$ cat src/rtl/dma_port_ctrl.sv
// Local-bus DMA channel controller: window/channel decode, IDLE/DATA/TURN burst FSM,
// per-beat FIFO strobes, beat counting, miss and sticky error flags. Optional macro: DMA_BURST_LIMIT_EN.
module dma_port_ctrl #(
    parameter int NUM_CH    = 16,
    parameter int CH_W      = 4,
    parameter int CH_LSB    = 13,
    parameter int BASE_BIT  = 21,
    parameter int MAX_BEATS = 256,
    parameter int CNT_W     = 9
) (
    input  logic              LCLK,
    input  logic              LRESETn,
    input  logic [31:2]       ADDR,
    input  logic              ADSn,
    input  logic              LWR,
    input  logic              BLASTn,
    output logic [NUM_CH-1:0] dmaw,
    output logic [NUM_CH-1:0] dmar,
    output logic              DMAChannelInk,
    output logic [CH_W-1:0]   cur_ch,
    output logic [CNT_W-1:0]  beat_cnt,
    output logic              miss,
    output logic              err
);

    localparam logic [1:0] ST_IDLE = 2'd0;
    localparam logic [1:0] ST_DATA = 2'd1;
    localparam logic [1:0] ST_TURN = 2'd2;

`ifdef DMA_BURST_LIMIT_EN
    localparam bit LIMIT_EN = 1'b1;
`else
    localparam bit LIMIT_EN = 1'b0;
`endif

    logic [1:0]        state_reg;
    logic              wr_reg;
    logic              last_reg;
    logic [31:2]       other_mask;
    logic [CH_W-1:0]   ch_field;
    logic [NUM_CH-1:0] field_onehot;
    logic [NUM_CH-1:0] cur_onehot;
    logic              hit;
    logic              last_beat;
    logic              limit_hit;
    logic [CNT_W-1:0]  cnt_inc;

    // Address bits that must be zero for a hit: everything except the window bit and channel field.
    genvar gi;
    generate
        for (gi = 2; gi < 32; gi++) begin : g_mask
            assign other_mask[gi] = (gi != BASE_BIT) && ((gi < CH_LSB) || (gi >= CH_LSB + CH_W));
        end
        for (gi = 0; gi < NUM_CH; gi++) begin : g_onehot
            assign field_onehot[gi] = (ch_field == CH_W'(gi));
            assign cur_onehot[gi]   = (cur_ch == CH_W'(gi));
        end
    endgenerate

    assign ch_field = ADDR[CH_LSB+CH_W-1:CH_LSB];
    assign hit      = ADDR[BASE_BIT] && ((ADDR & other_mask) == '0) && (int'(ch_field) < NUM_CH);
    assign cnt_inc  = (&beat_cnt) ? beat_cnt : beat_cnt + 1'b1;

    // A single-beat burst flags BLASTn together with ADSn, so that marker is carried into DATA.
    assign last_beat = !BLASTn || last_reg;
    assign limit_hit = LIMIT_EN && !last_beat && (cnt_inc == CNT_W'(MAX_BEATS));

    always_ff @(posedge LCLK or negedge LRESETn) begin
        if (!LRESETn) begin
            state_reg     <= ST_IDLE;
            wr_reg        <= 1'b0;
            last_reg      <= 1'b0;
            dmaw          <= '0;
            dmar          <= '1;
            DMAChannelInk <= 1'b1;
            cur_ch        <= '0;
            beat_cnt      <= '0;
            miss          <= 1'b0;
            err           <= 1'b0;
        end else begin
            miss <= 1'b0;
            dmaw <= '0;
            dmar <= '1;
            case (state_reg)
                ST_IDLE: begin
                    if (!ADSn && hit) begin
                        cur_ch        <= ch_field;
                        wr_reg        <= LWR;
                        last_reg      <= !BLASTn;
                        beat_cnt      <= '0;
                        DMAChannelInk <= 1'b0;
                        state_reg     <= ST_DATA;
                        // Read pop leads the beat so the FIFO output is valid during it.
                        if (!LWR) begin
                            dmar <= ~field_onehot;
                        end
                    end else if (!ADSn && ADDR[BASE_BIT]) begin
                        miss <= 1'b1;
                    end
                end
                ST_DATA: begin
                    beat_cnt <= cnt_inc;
                    if (wr_reg) begin
                        dmaw <= cur_onehot;
                    end
                    if (!ADSn || limit_hit) begin
                        err <= 1'b1;
                    end
                    if (last_beat || limit_hit) begin
                        state_reg <= ST_TURN;
                    end else if (!wr_reg) begin
                        dmar <= ~cur_onehot;
                    end
                end
                ST_TURN: begin
                    DMAChannelInk <= 1'b1;
                    last_reg      <= 1'b0;
                    state_reg     <= ST_IDLE;
                end
                default: begin
                    DMAChannelInk <= 1'b1;
                    state_reg     <= ST_IDLE;
                end
            endcase
        end
    end

endmodule
$ cat config.mk
export PLATFORM = asap7
export DESIGN_NAME = dma_port_ctrl
export DESIGN_NICKNAME = d
export VERILOG_FILES = /design/src/rtl/dma_port_ctrl.sv
export SDC_FILE = /design/constraint.sdc
export NUM_CORES = 1
export LEC_CHECK = 0
export BUFFER_PORTS_ARGS = -buffer_cell BUFx2_ASAP7_75t_R
export CORE_MARGIN = 1.5
export CORE_UTILIZATION = 51
export CORNER = TC
export DETAILED_ROUTE_END_ITERATION = 10
export PLACE_DENSITY_LB_ADDON = 0.08
export SYNTH_ARGS = -nofsm -noshare
export SYNTH_HDL_FRONTEND = slang
export SYNTH_SLANG_ARGS = --single-unit
$ cat constraint.sdc
# times in ps, capacitances in fF
create_clock -name LCLK -period 665 [get_ports LCLK]
set_clock_uncertainty 15 [all_clocks]
set_input_delay 66.5 -clock LCLK [delete_from_list [all_inputs] [get_ports LCLK]]
set_output_delay 66.5 -clock LCLK [all_outputs]
set_load 5 [all_outputs]
# Yosys cells after proc, flatten, opt, wreduce, memory -nomap -nowiden
# Index checks and enable logic that the tools add are counted.
# totals
regBits,52
word_cells,89
input_bits,35
output_inout_bits,48
# op_classes
n_addsub,1
eq_ne,35
bitwise,4
n_reduce_logical,19
muxes,20
# ops
cell,count
2-to-1 mux 16 bit,6
"equality test 4 bit, second input constant",16
"equality test 4 x 3 -> 1 bit, second input constant",8
inverter 16 bit,2
one-hot mux 16 bit (2 select lines),1
zero test 30 bit,1
2-to-1 mux 9 bit,2
one-hot mux 9 bit (2 select lines),1
"equality test 4 x 2 -> 1 bit, second input constant",4
AND reduction 2 bit,5
"adder 9 x 1 -> 9 bit, second input constant",1
AND reduction 9 bit,1
"equality test 4 x 1 -> 1 bit, second input constant",2
zero test 4 bit,2
"inequality test 2 bit, second input constant",3
2-to-1 mux 1 bit,5
2-to-1 mux 2 bit,2
one-hot mux 1 bit (2 select lines),2
one-hot mux 2 bit (2 select lines),1
nonzero test 2 bit,2
logical AND 1 bit,3
AND reduction 3 bit,1
"equality test 2 x 1 -> 1 bit, second input constant",1
"equality test 2 bit, second input constant",1
4 further kinds,6

# Depth between registers and ports, before layout
# Gate-level depths: netlist of the first run.
# logic_depth
ltp_word,5
depth_mapped,7
mapped_depth_nobuf,4

# Worst setup path after synthesis of the first run
# No wires, ideal clock.
# synth_path
path_type,input port to flip-flop
from,in ADDR[28] (netlist name)
to,reg beat_cnt[2]
n_path_buf,2
setup_time_ps,8.5
arrival_ps,268.2
setup_slack_ps,373.3
cell_stages,6
required_ps,641.5
cell_sequence,OR4x1 > OR5x1 > BUFx3 > OR3x1 > BUFx6f > AO33x2
# synth_between
elab_chain_cells,5
# synth_lines
item,line,rtl
start: declaration,13,"input logic [31:2] ADDR,"
zero test 30 bit,61,assign hit = ADDR[BASE_BIT] && ((ADDR & other_mask) == '0) && (int'(ch_field) < NUM_CH);
logical AND 1 bit,61,
logical AND 1 bit,86,if (!ADSn && hit) begin
inequality test 2 bit (no source line),n/a,
AND reduction 3 bit (no source line),n/a,
end signal: assignment,102,beat_cnt <= cnt_inc;
end: declaration,21,"output logic [CNT_W-1:0] beat_cnt,"
# Every way passes these cells.
# A chain may end at the register's enable or synchronous reset.

# Final worst setup path of the first run
# layout_path
from,reg cur_ch[0]
to,out cur_ch[0]
# layout_rtl
item,line,rtl
start: declaration,20,"output logic [CH_W-1:0] cur_ch,"
start signal: assignment,87,cur_ch <= ch_field;
# No word-level cell between the ends.

==> flow_metrics.py, run 1 <==
metrics = {
    "drt": {
        "drt_iter0_markers": 66,
        "totalWireLength_microns": 773,
        "wl_per_cell_microns": 1.69,
        "drc": 0,
        "vias": 2821,
        "first_pass_iters": 3,
        "ant_nets": 0,
        "drt-vias-per-instance": 6.17,
    },
    "critical_path": {
        "worstPathCellList": "INVx1 -> BUFx2",
        "path_buf_inv": 2,
        "crit_required_ps": 584,
        "critPathSlowestCell": "DFFASRHQNx1",
        "cp.arrival_ps": 255,
        "worstSetupEndpointType": "output port",
        "worst-setup-path-type": "reg -> out",
        "cp_max_fo": 11,
        "worstSetupStartpointType": "flip-flop",
        "cpLargestDelayFamily": "flip-flops",
        "cpPeakStageDelay_ps": 101,
    },
    "run": {
        "drv_cap": 0,
    },
    "synthesis": {
        "synthDistinctLibCells": 28,
        "synthesis.area_sq_um": 37.5,
        "seq_area_frac_synth": 0.526,
        "syn_area_per_cell_sq_um": 0.143,
        "ys_warn_count": 1,
        "synth-seq-cells": 52,
        "syn_inst": 263,
    },
    "cts": {
        "insertion_delay_ps": 60,
        "clkTransAtPathRegs_ps": 51,
        "cts_max_path_buffers": 2,
        "root_buffer": "BUFx2",
        "cts_buffers": 5,
        "cts_tree": "built",
        "cts.sinks": 52,
        "h-tree-depth": 2,
        "hold_buffers": 1,
        "postCtsSetupRepairBufs": 0,
        "cts_resized": 0,
    },
    "sta": {
        "hold_viol_final": 0,
        "setup_viol": 0,
        "rsz0062_at_grt": "no",
        "slew-limit-headroom": 0.440,
        "fin_crit_sh": 0.505,
        "drv_slew": 0,
        "max_slew.worst_pin.slew_ps": 179,
        "fmax_mhz": 2970,
        "holdWs_ps": 6.13,
        "finalCriticalPeriod_ps": 336,
        "tns_ps": 0,
    },
    "power": {
        "power_mw": 0.111,
        "pwr-share-seq": 0.530,
        "p_switching_mw": 0.0377,
        "p_comb_frac": 0.100,
        "power.density_nw_per_um2": 2340,
        "pwr-share-clk": 0.370,
        "ir_drop_mv": 0.774,
        "intPower_mw": 0.0731,
        "p_leak_nw": 34.5,
        "swShare": 0.340,
    },
    "cells_and_area": {
        "fin_nets": 429,
        "seq_area_sq_um": 19.7,
        "most-common-layout-cells": "BUFx2, INVx1, DFFASRHQNx1, TIEHIx1, OR3x1",
        "diodes": 0,
        "fill_cells": 427,
        "stdcell_count": 457,
        "largestRegisters": "dmar: 16 flops, dmaw: 16 flops, beat_cnt: 9 flops",
        "syn_to_final_growth_pct": 26.4,
        "post-route-util": 0.664,
        "layout_commonest_cell": "BUFx2",
        "multiInputGateArea_sq_um": 14.2,
        "drive_above_1_share": 0.324,
    },
    "floorplanning": {
        "floorplan.initialDensity": 0.525,
        "die_y_microns": 11.6,
        "core_area_sq_um": 71.4,
        "rows": 31,
        "io_pins": 83,
        "fp.dieW_microns": 11.6,
        "die_area_sq_um": 134,
    },
    "min_path": {
        "hold_path.class": "in -> reg",
    },
    "placed_design": {
        "place.gp.congestion": 0.546,
        "detailed_place_hpwl_microns": 614,
        "dp_cells": 448,
        "numPortBuffers": 82,
    },
    "global_routing": {
        "grt_use_total": 0.0699,
        "grt_overflow_total": 0,
        "grt_pass1_vias": 2593,
        "grt_pass1_wl_microns": 1240,
        "grt_busiest_layer": "M2",
        "grtUsagem4": 0.0455,
        "use_m3": 0.127,
        "m2_usage": 0.154,
        "grt_max_degree": 53,
    },
    "run_status": {
        "status": "finished, final reports clean",
    },
}
[logic make-up after synthesis]
kind of cell,synth area share
AOI/OAI and AO/OA,0.121
other,0.00117
buffers and inverters,0.0949
DFF,0.526
xor gates and xnor gates,0.00428
and+or+nand+nor,0.253
[layout make-up]
type / instances / area share
Clock inverter: 3 / 0.00585
Timing Repair Buffer: 84 / 0.130
Tie cell: 52 / 0.0480
Clock buffer: 5 / 0.00769
Sequential cell: 52 / 0.416
Inverter: 60 / 0.0554
Tap cell: 62 / 0.0382
Multi-Input combinational cell: 139 / 0.299
[metal layers]
metal / wire length, microns / vias to the layer above
M7: 0 / -
M6: 0 / 0
M4: 120 / 29
M2: 289 / 1459
M3: 340 / 231
M1: - / 1102
M5: 23 / 0
[Yosys cell counts]
cell type,n,share of area
OR2x2,9,0.021
TIEHIx1,1,0.0012
INVx1,60,0.070
NAND2x1,13,0.030
OAI21x1,2,0.0062
AND5x1,4,0.012
OA33x2,4,0.016
AND2x2,3,0.0070
AO32x1,1,0.0031
NOR3x1,2,0.0086
AO21x1,12,0.028
OA31x2,2,0.012
NOR2x1,12,0.028
XOR2x2,1,0.0043
NAND2x2,1,0.0039
BUFx2,6,0.012
OA211x2,1,0.0031
OA21x2,8,0.022
BUFx3,4,0.0093
OR3x1,25,0.058
BUFx6f,1,0.0039
AO33x2,6,0.023
DFFASRHQNx1,52,0.53
OA22x2,1,0.0039
OR4x1,24,0.065
OR5x1,3,0.0093
AND3x1,4,0.0093
AO221x1,1,0.0039
[power by group through the flow]
stage	Clock [mW]	Sequential, mW	Combinational [mW]
4_1_cts	0.0418	0.0588	0.0109
6_report	0.0410	0.0588	0.0110
3_5_place_dp	0	0.0612	0.0108
5_1_grt	0.0446	0.0588	0.0118
3_3_place_gp	0	0.0612	0.0107
2_1_floorplan	0	0.0612	0.00432
[worst min-delay path, stage by stage]
cell and delay (ps):
BUFx2 14, INVx1 8, AND3x1 15
[stage by stage]
| step | cell area (sq um) | setup slack, ps |
|---|---|---|
| 3_3_place_gp | 46.7 | 317 |
| 4_1_cts | 47.4 | 332 |
| 5_1_grt | 47.4 | 320 |
| 3_5_place_dp | 46.7 | 317 |
| 6_report | 47.4 | 329 |
| 2_1_floorplan | 39.7 | 373 |
[path summary, 6_finish.rpt]
| check | start | to | slack [ps] | cells after the start |
|---|---|---|---|---|
| max in group asynchronous | LRESETn | dmar[6]$_DFF_PN1_ | 520 | 2 |
| min reg2reg | beat_cnt[8]$_DFFE_PN0P_ | beat_cnt[8]$_DFFE_PN0P_ | 42 | 1 |
| max reg2reg | state_reg[1]$_DFFE_PN0P_ | beat_cnt[0]$_DFFE_PN0P_ | 336 | 4 |
| max | cur_ch[0]$_DFFE_PN0P_ | cur_ch[0] | 329 | 2 |
| min in group asynchronous | LRESETn | beat_cnt[4]$_DFFE_PN0P_ | 24 | 2 |
| min | ADSn | miss$_DFF_PN0_ | 6 | 3 |
Power figures use the tool's default switching activity.
==> inputs of run 2 (changes only) <==
--- a/config.mk
+++ b/config.mk
@@ -5,6 +5,7 @@
 export SDC_FILE = /design/constraint.sdc
 export NUM_CORES = 1
 export LEC_CHECK = 0
+export ABC_AREA = 1
 export BUFFER_PORTS_ARGS = -buffer_cell BUFx2_ASAP7_75t_R
 export CORE_MARGIN = 1.5
 export CORE_UTILIZATION = 51
==> constraint.sdc (replaced) <==
# times in ps, capacitances in fF
create_clock -name LCLK -period 325 [get_ports LCLK]
set_clock_uncertainty 15 [all_clocks]
set_input_delay 32.5 -clock LCLK [delete_from_list [all_inputs] [get_ports LCLK]]
set_output_delay 32.5 -clock LCLK [all_outputs]
set_load 5 [all_outputs]
==> run 2 against run 1 <==
Effect of this change: first-iteration DRC count rose by 12%; final area up 18%; die area rose by 13%; power grew to 2.7 times the previous value; combinational power increased to 6.2 times the previous value; via count increased by 6.6%; sequential share of layout area is 6.5 points lower.
==> flow_metrics.py, run 2 <==
metrics = {
    "run_status": {
        "status": "finished, final reports clean",
    },
    "critical_path": {
        "cp.arrival_ps": 322,
        "crit_required_ps": 348,
        "cpPeakStageDelay_ps": 83,
        "worst-setup-path-type": "reg -> reg",
        "critPathSlowestCell": "DFFASRHQNx1",
        "worstSetupEndpointType": "flip-flop",
        "cp_max_fo": 16,
        "worstSetupStartpointType": "flip-flop",
        "worstPathCellList": "NAND2x2 -> OR3x1 -> NOR2x1 -> AO22x1 -> NAND2x1",
    },
    "global_routing": {
        "grt_pass1_wl_microns": 1350,
        "grtUsagem4": 0.0232,
        "grt_busiest_layer": "M3",
        "grt_max_degree": 27,
        "grt_pass1_vias": 2958,
        "m2_usage": 0.126,
        "use_m3": 0.155,
        "grt_overflow_total": 0,
        "grt_use_total": 0.0675,
    },
    "synthesis": {
        "ys_warn_count": 1,
        "synth_top_area_frac": 0.444,
        "syn_area_per_cell_sq_um": 0.136,
        "yosysTopAreaCell": "DFFASRHQNx1",
        "synth_most_common_cell": "INVx1",
        "synthDistinctLibCells": 28,
        "syn_inst": 325,
        "netlist_top_cells_count": "INVx1, DFFASRHQNx1, NOR2x1",
        "synth_flop_cell": "DFFASRHQNx1",
        "synthesis.area_sq_um": 44.4,
        "synthArstFlopShare": 1.00,
        "synthTopCellsByArea": "DFFASRHQNx1, NOR2x1, AND2x2, NAND2x1, INVx1",
        "seq_area_frac_synth": 0.444,
        "synth-seq-cells": 52,
    },
    "power": {
        "p_leak_nw": 42.1,
        "power_mw": 0.295,
        "power.density_nw_per_um2": 5250,
        "ir_drop_mv": 1.96,
    },
    "cts": {
        "cts_max_path_buffers": 2,
        "insertion_delay_ps": 59,
        "cts_resized": 0,
        "cts.sinks": 52,
        "postCtsSetupRepairBufs": 0,
        "cts_buffers": 5,
        "cts_tree": "built",
        "h-tree-depth": 2,
        "clkTransAtPathRegs_ps": 50,
        "root_buffer": "BUFx2",
    },
    "cells_and_area": {
        "layout_commonest_cell": "BUFx2",
        "most-common-layout-cells": "BUFx2, INVx1, DFFASRHQNx1, TIEHIx1, NOR2x1",
        "fill_cells": 528,
        "diodes": 0,
        "syn_to_final_growth_pct": 26.6,
        "largestRegisters": "dmar: 16 flops, dmaw: 16 flops, beat_cnt: 9 flops",
        "fin_nets": 513,
        "drive_above_1_share": 0.359,
    },
    "drt": {
        "wl_per_cell_microns": 1.50,
        "totalWireLength_microns": 823,
        "ant_nets": 0,
        "vias": 3006,
        "drc": 0,
        "drt_iter0_markers": 74,
        "drt-vias-per-instance": 5.50,
        "first_pass_iters": 3,
    },
    "run": {
        "drv_cap": 0,
    },
    "sta": {
        "rsz0062_at_grt": "no",
        "hold_viol_final": 0,
        "fmax_mhz": 3350,
        "max_slew.worst_pin.slew_ps": 142,
        "slew-limit-headroom": 0.556,
        "fin_crit_sh": 0.918,
        "setup_viol": 0,
        "tns_ps": 0,
        "drv_slew": 0,
        "finalCriticalPeriod_ps": 298,
    },
    "placed_design": {
        "place.gp.congestion": 0.552,
        "detailed_place_hpwl_microns": 680,
        "numPortBuffers": 82,
    },
    "floorplanning": {
        "floorplan.initialDensity": 0.520,
        "fp.dieW_microns": 12.3,
        "die_y_microns": 12.3,
        "io_pins": 83,
        "die_area_sq_um": 152,
        "core_area_sq_um": 85.3,
        "rows": 34,
    },
    "min_path": {
        "hold_path.class": "in -> reg",
    },
}
==> run 2: final timing paths <==
check,to,slack [ps],from,cells past startpoint
min in group asynchronous,dmaw[12]$_DFF_PN0_,5,LRESETn,3
setup / recovery,dmar[15]$_DFF_PN1_,27,state_reg[1]$_DFFE_PN0P_,5
setup reg to reg,dmar[15]$_DFF_PN1_,27,state_reg[1]$_DFFE_PN0P_,5
hold / removal,cur_ch[3]$_DFFE_PN0P_,4,ADDR[16],4
max in group asynchronous,dmaw[11]$_DFF_PN0_,203,LRESETn,4
hold reg to reg,DMAChannelInk$_DFFE_PN1P_,43,DMAChannelInk$_DFFE_PN1P_,1
==> run 2: layout make-up <==
| class | instances | area [sq um] | area share |
|---|---|---|---|
| Clock buffer | 5 | 0.365 | 0.00649 |
| Sequential cell | 52 | 19.7 | 0.351 |
| Multi-Input combinational cell | 202 | 21.1 | 0.375 |
| Inverter | 65 | 3.05 | 0.0543 |
| Timing Repair Buffer | 100 | 7.41 | 0.132 |
| Tap cell | 68 | 1.98 | 0.0353 |
| Clock inverter | 3 | 0.277 | 0.00493 |
| Tie cell | 52 | 2.27 | 0.0405 |
==> run 2: kinds of logic (layout without fill, tap and decap cells) <==
| group | count (synthesis) | in the layout | synth area share |
|---|---|---|---|
| xor gates and xnor gates | 1 | 1 | 0.00362 |
| and+or+nand+nor | 159 | 159 | 0.362 |
| buffers and inverters | 70 | 173 | 0.0792 |
| AOI/OAI and AO/OA | 42 | 42 | 0.110 |
| other | 1 | 52 | 0.000986 |
| DFF | 52 | 52 | 0.444 |
==> run 2: through the flow <==
stage | std cells | hold slack [ps] | utilization | area (sq um) | setup slack (ps)
global route | 547 | 3.53 | 0.659 | 56.1 | 16.3
detailed placement | 525 | 32.7 | 0.639 | 54.5 | 32.7
floorplan | 376 | -9.17 | - | 46.6 | 42.3
finish | 547 | 4.41 | 0.659 | 56.1 | 26.8
global placement | 525 | 31.9 | 0.639 | 54.5 | 38.0
CTS | 547 | 1.58 | 0.659 | 56.1 | 27.4
==> run 2: repair_timing <==
action / 4_1_cts / 5_1_grt
endpoints found under the setup margin: 0 / 0
hold buffers: 14 / 0
endpoints found under the hold margin: 31 / 0
==> run 2: power breakdown <==
| group | internal (mW) | switching, mW |
|---|---|---|
| Combinational | 0.0246 | 0.0436 |
| Clock | 0.0211 | 0.0633 |
| Sequential | 0.137 | 0.00548 |
| Total | 0.182 | 0.112 |
==> run 2: critical path: cells and delay by family, from the launching register on <==
family          cells  cell delay [ps]
flops               1               83
compound gates      1               48
simple gates        4              129
==> run 2: routing by layer <==
layer	vias to the layer above	wire length [microns]
M4	53	65
M2	1550	271
M3	152	439
M7	-	0
M1	1251	-
M5	0	46
M6	0	0
==> inputs of run 3 (changes only) <==
--- a/config.mk
+++ b/config.mk
@@ -11,7 +11,7 @@
 export CORE_UTILIZATION = 51
 export CORNER = TC
 export DETAILED_ROUTE_END_ITERATION = 10
-export PLACE_DENSITY_LB_ADDON = 0.08
+export PLACE_DENSITY = 0.87
 export SYNTH_ARGS = -nofsm -noshare
 export SYNTH_HDL_FRONTEND = slang
 export SYNTH_SLANG_ARGS = --single-unit
==> run 3 against run 2 <==
Effect of this change: the flow now finishes with violations (negative hold slack); clock power fell by 10%; sequential power is essentially flat; final cell count is 0.37% lower; critical endpoint is now beat_cnt[4]$_DFFE_PN0P_; largest cell class unchanged.
==> flow_metrics.py, run 3 (synthesized netlist as in run 2, its figures left out) <==
metrics = {
    "min_path": {
        "hold_path.class": "in -> async",
    },
    "critical_path": {
        "worstPathCellList": "NOR2x2 -> NAND3x2 -> NOR3x1 -> AOI21x1 -> NOR3x1 -> NOR2x2",
        "rr_endpoint": "beat_cnt[4]$_DFFE_PN0P_",
        "path_buf_inv": 0,
        "cpPeakStageDelay_ps": 79,
        "worst-setup-path-type": "reg -> reg",
        "worstRegToRegCells": 6,
        "worstSetupStartpointType": "flip-flop",
        "worstSetupStartpoint": "beat_cnt[0]$_DFFE_PN0P_",
        "cp_max_fo": 6,
        "worstSetupEndpointType": "flip-flop",
        "cpLargestDelayFamily": "simple AND/OR/NAND/NOR gates",
        "crit_required_ps": 350,
        "r2r-start": "beat_cnt[0]$_DFFE_PN0P_",
        "rrSetupSlack_ps": 26,
        "critPathSlowestCell": "DFFASRHQNx1",
        "cp.arrival_ps": 324,
    },
    "floorplanning": {
        "die_area_sq_um": 152,
        "rows": 34,
        "core_area_sq_um": 85.3,
        "io_pins": 83,
        "die_y_microns": 12.3,
        "fp.dieW_microns": 12.3,
        "floorplan.initialDensity": 0.520,
    },
    "cells_and_area": {
        "largestRegisters": "dmar: 16 flops, dmaw: 16 flops, beat_cnt: 9 flops",
        "most-common-layout-cells": "BUFx2, INVx1, DFFASRHQNx1, TIEHIx1, NOR2x1",
        "drive_above_1_share": 0.356,
        "syn_to_final_growth_pct": 26.1,
        "diodes": 0,
        "layout_commonest_cell": "BUFx2",
        "fin_nets": 512,
    },
    "sta": {
        "setup_viol": 0,
        "drv_slew": 0,
        "hold_viol_final": 1,
        "finalCriticalPeriod_ps": 299,
        "fmax_mhz": 3340,
        "slew-limit-headroom": 0.673,
        "rsz0062_at_grt": "no",
        "tns_ps": 0,
        "fin_crit_sh": 0.920,
        "fin_ws_ps": 26.0,
        "holdWs_ps": -0.655,
        "max_slew.worst_pin.slew_ps": 105,
    },
    "placed_design": {
        "dp_slack_ps": 34.5,
        "place.gp.congestion": 0.557,
        "numPortBuffers": 82,
        "detailed_place_hpwl_microns": 721,
    },
    "cts": {
        "h-tree-depth": 2,
        "cts.sinks": 52,
        "cts_resized": 0,
        "clkTransAtPathRegs_ps": 46,
        "cts_max_path_buffers": 2,
        "insertion_delay_ps": 58,
        "postCtsSetupRepairBufs": 0,
        "hold_buffers": 13,
        "root_buffer": "BUFx2",
        "cts_tree": "built",
        "cts_buffers": 5,
    },
    "global_routing": {
        "grt_max_degree": 33,
        "grt_pass1_vias": 3068,
        "grt_pass1_wl_microns": 1400,
        "grt_use_total": 0.0697,
        "grt_overflow_total": 0,
    },
    "power": {
        "ir_drop_mv": 1.77,
        "power.density_nw_per_um2": 5120,
        "p_leak_nw": 41.8,
    },
    "drt": {
        "first_pass_iters": 3,
        "dr_wl_m4_microns": 79,
        "vias": 3048,
        "drt_iter0_markers": 50,
        "drt-vias-per-instance": 5.59,
        "ant_nets": 0,
        "totalWireLength_microns": 842,
        "m2_length_microns": 283,
        "dr_wl_m3_microns": 435,
        "wl_per_cell_microns": 1.54,
        "drc": 0,
    },
    "run_status": {
        "status": "finished with violations",
        "violations": "negative hold slack",
    },
    "run": {
        "drv_cap": 0,
    },
}
## run 3: cell types whose count changed in the layout (fill, tap and decap cells not counted)
cell	delta
INVx3	+1
INVx6	-1
INVx4	-1
BUFx2	-1
## run 3: cell type report
class	instances	area, sq um
tie	52	2.27
multi-input combinational	202	21.1
inverter	65	3.05
sequential	52	19.7
fill	450	29.3
timing repair buffer	99	7.33
clock inverter	2	0.146
clock buffer	5	0.365
tap	68	1.98
## run 3: stage by stage
step	util	power [mW]	hold slack, ps	cell area (sq um)	instances
global placement	0.639	0.213	32.6	54.5	525
finish	0.656	0.287	-0.655	55.9	545
detailed placement	0.639	0.214	32.7	54.5	525
floorplan	-	0.191	-9.17	46.6	376
global route	0.656	0.297	0.0605	55.9	545
CTS	0.656	0.288	1.51	55.9	545
## run 3: worst max-delay path by stage
stage | slack [ps] | depth (start not counted) | end
global placement | 37 | 5 | dmar[0]$_DFF_PN1_
floorplan | 42 | 6 | beat_cnt[1]$_DFFE_PN0P_
CTS | 29 | 6 | beat_cnt[4]$_DFFE_PN0P_
global route | 19 | 6 | beat_cnt[4]$_DFFE_PN0P_
detailed placement | 34 | 5 | dmar[12]$_DFF_PN1_
finish | 26 | 6 | beat_cnt[4]$_DFFE_PN0P_
## run 3: power by group
part	switching [mW]	total, mW	internal, mW
Combinational	0.0438	0.0685	0.0247
Sequential	0.00548	0.142	0.137
Clock	0.0572	0.0757	0.0185
## run 3: worst register-to-register path: cells and delay by family, from the launching register on
family | cells | stage delay (ps)
flip-flops | 1 | 79
AND/OR/NAND/NOR | 5 | 140
AO/OA/AOI/OAI | 1 | 47
## run 3: routing by layer
layer	part of all wire	vias to the layer above	track usage
M7	0	-	0
M4	0.094	45	0.0242
M1	-	1248	-
M2	0.34	1572	0.142
M6	0	0	0
M5	0.051	0	0.0230
M3	0.52	183	0.151
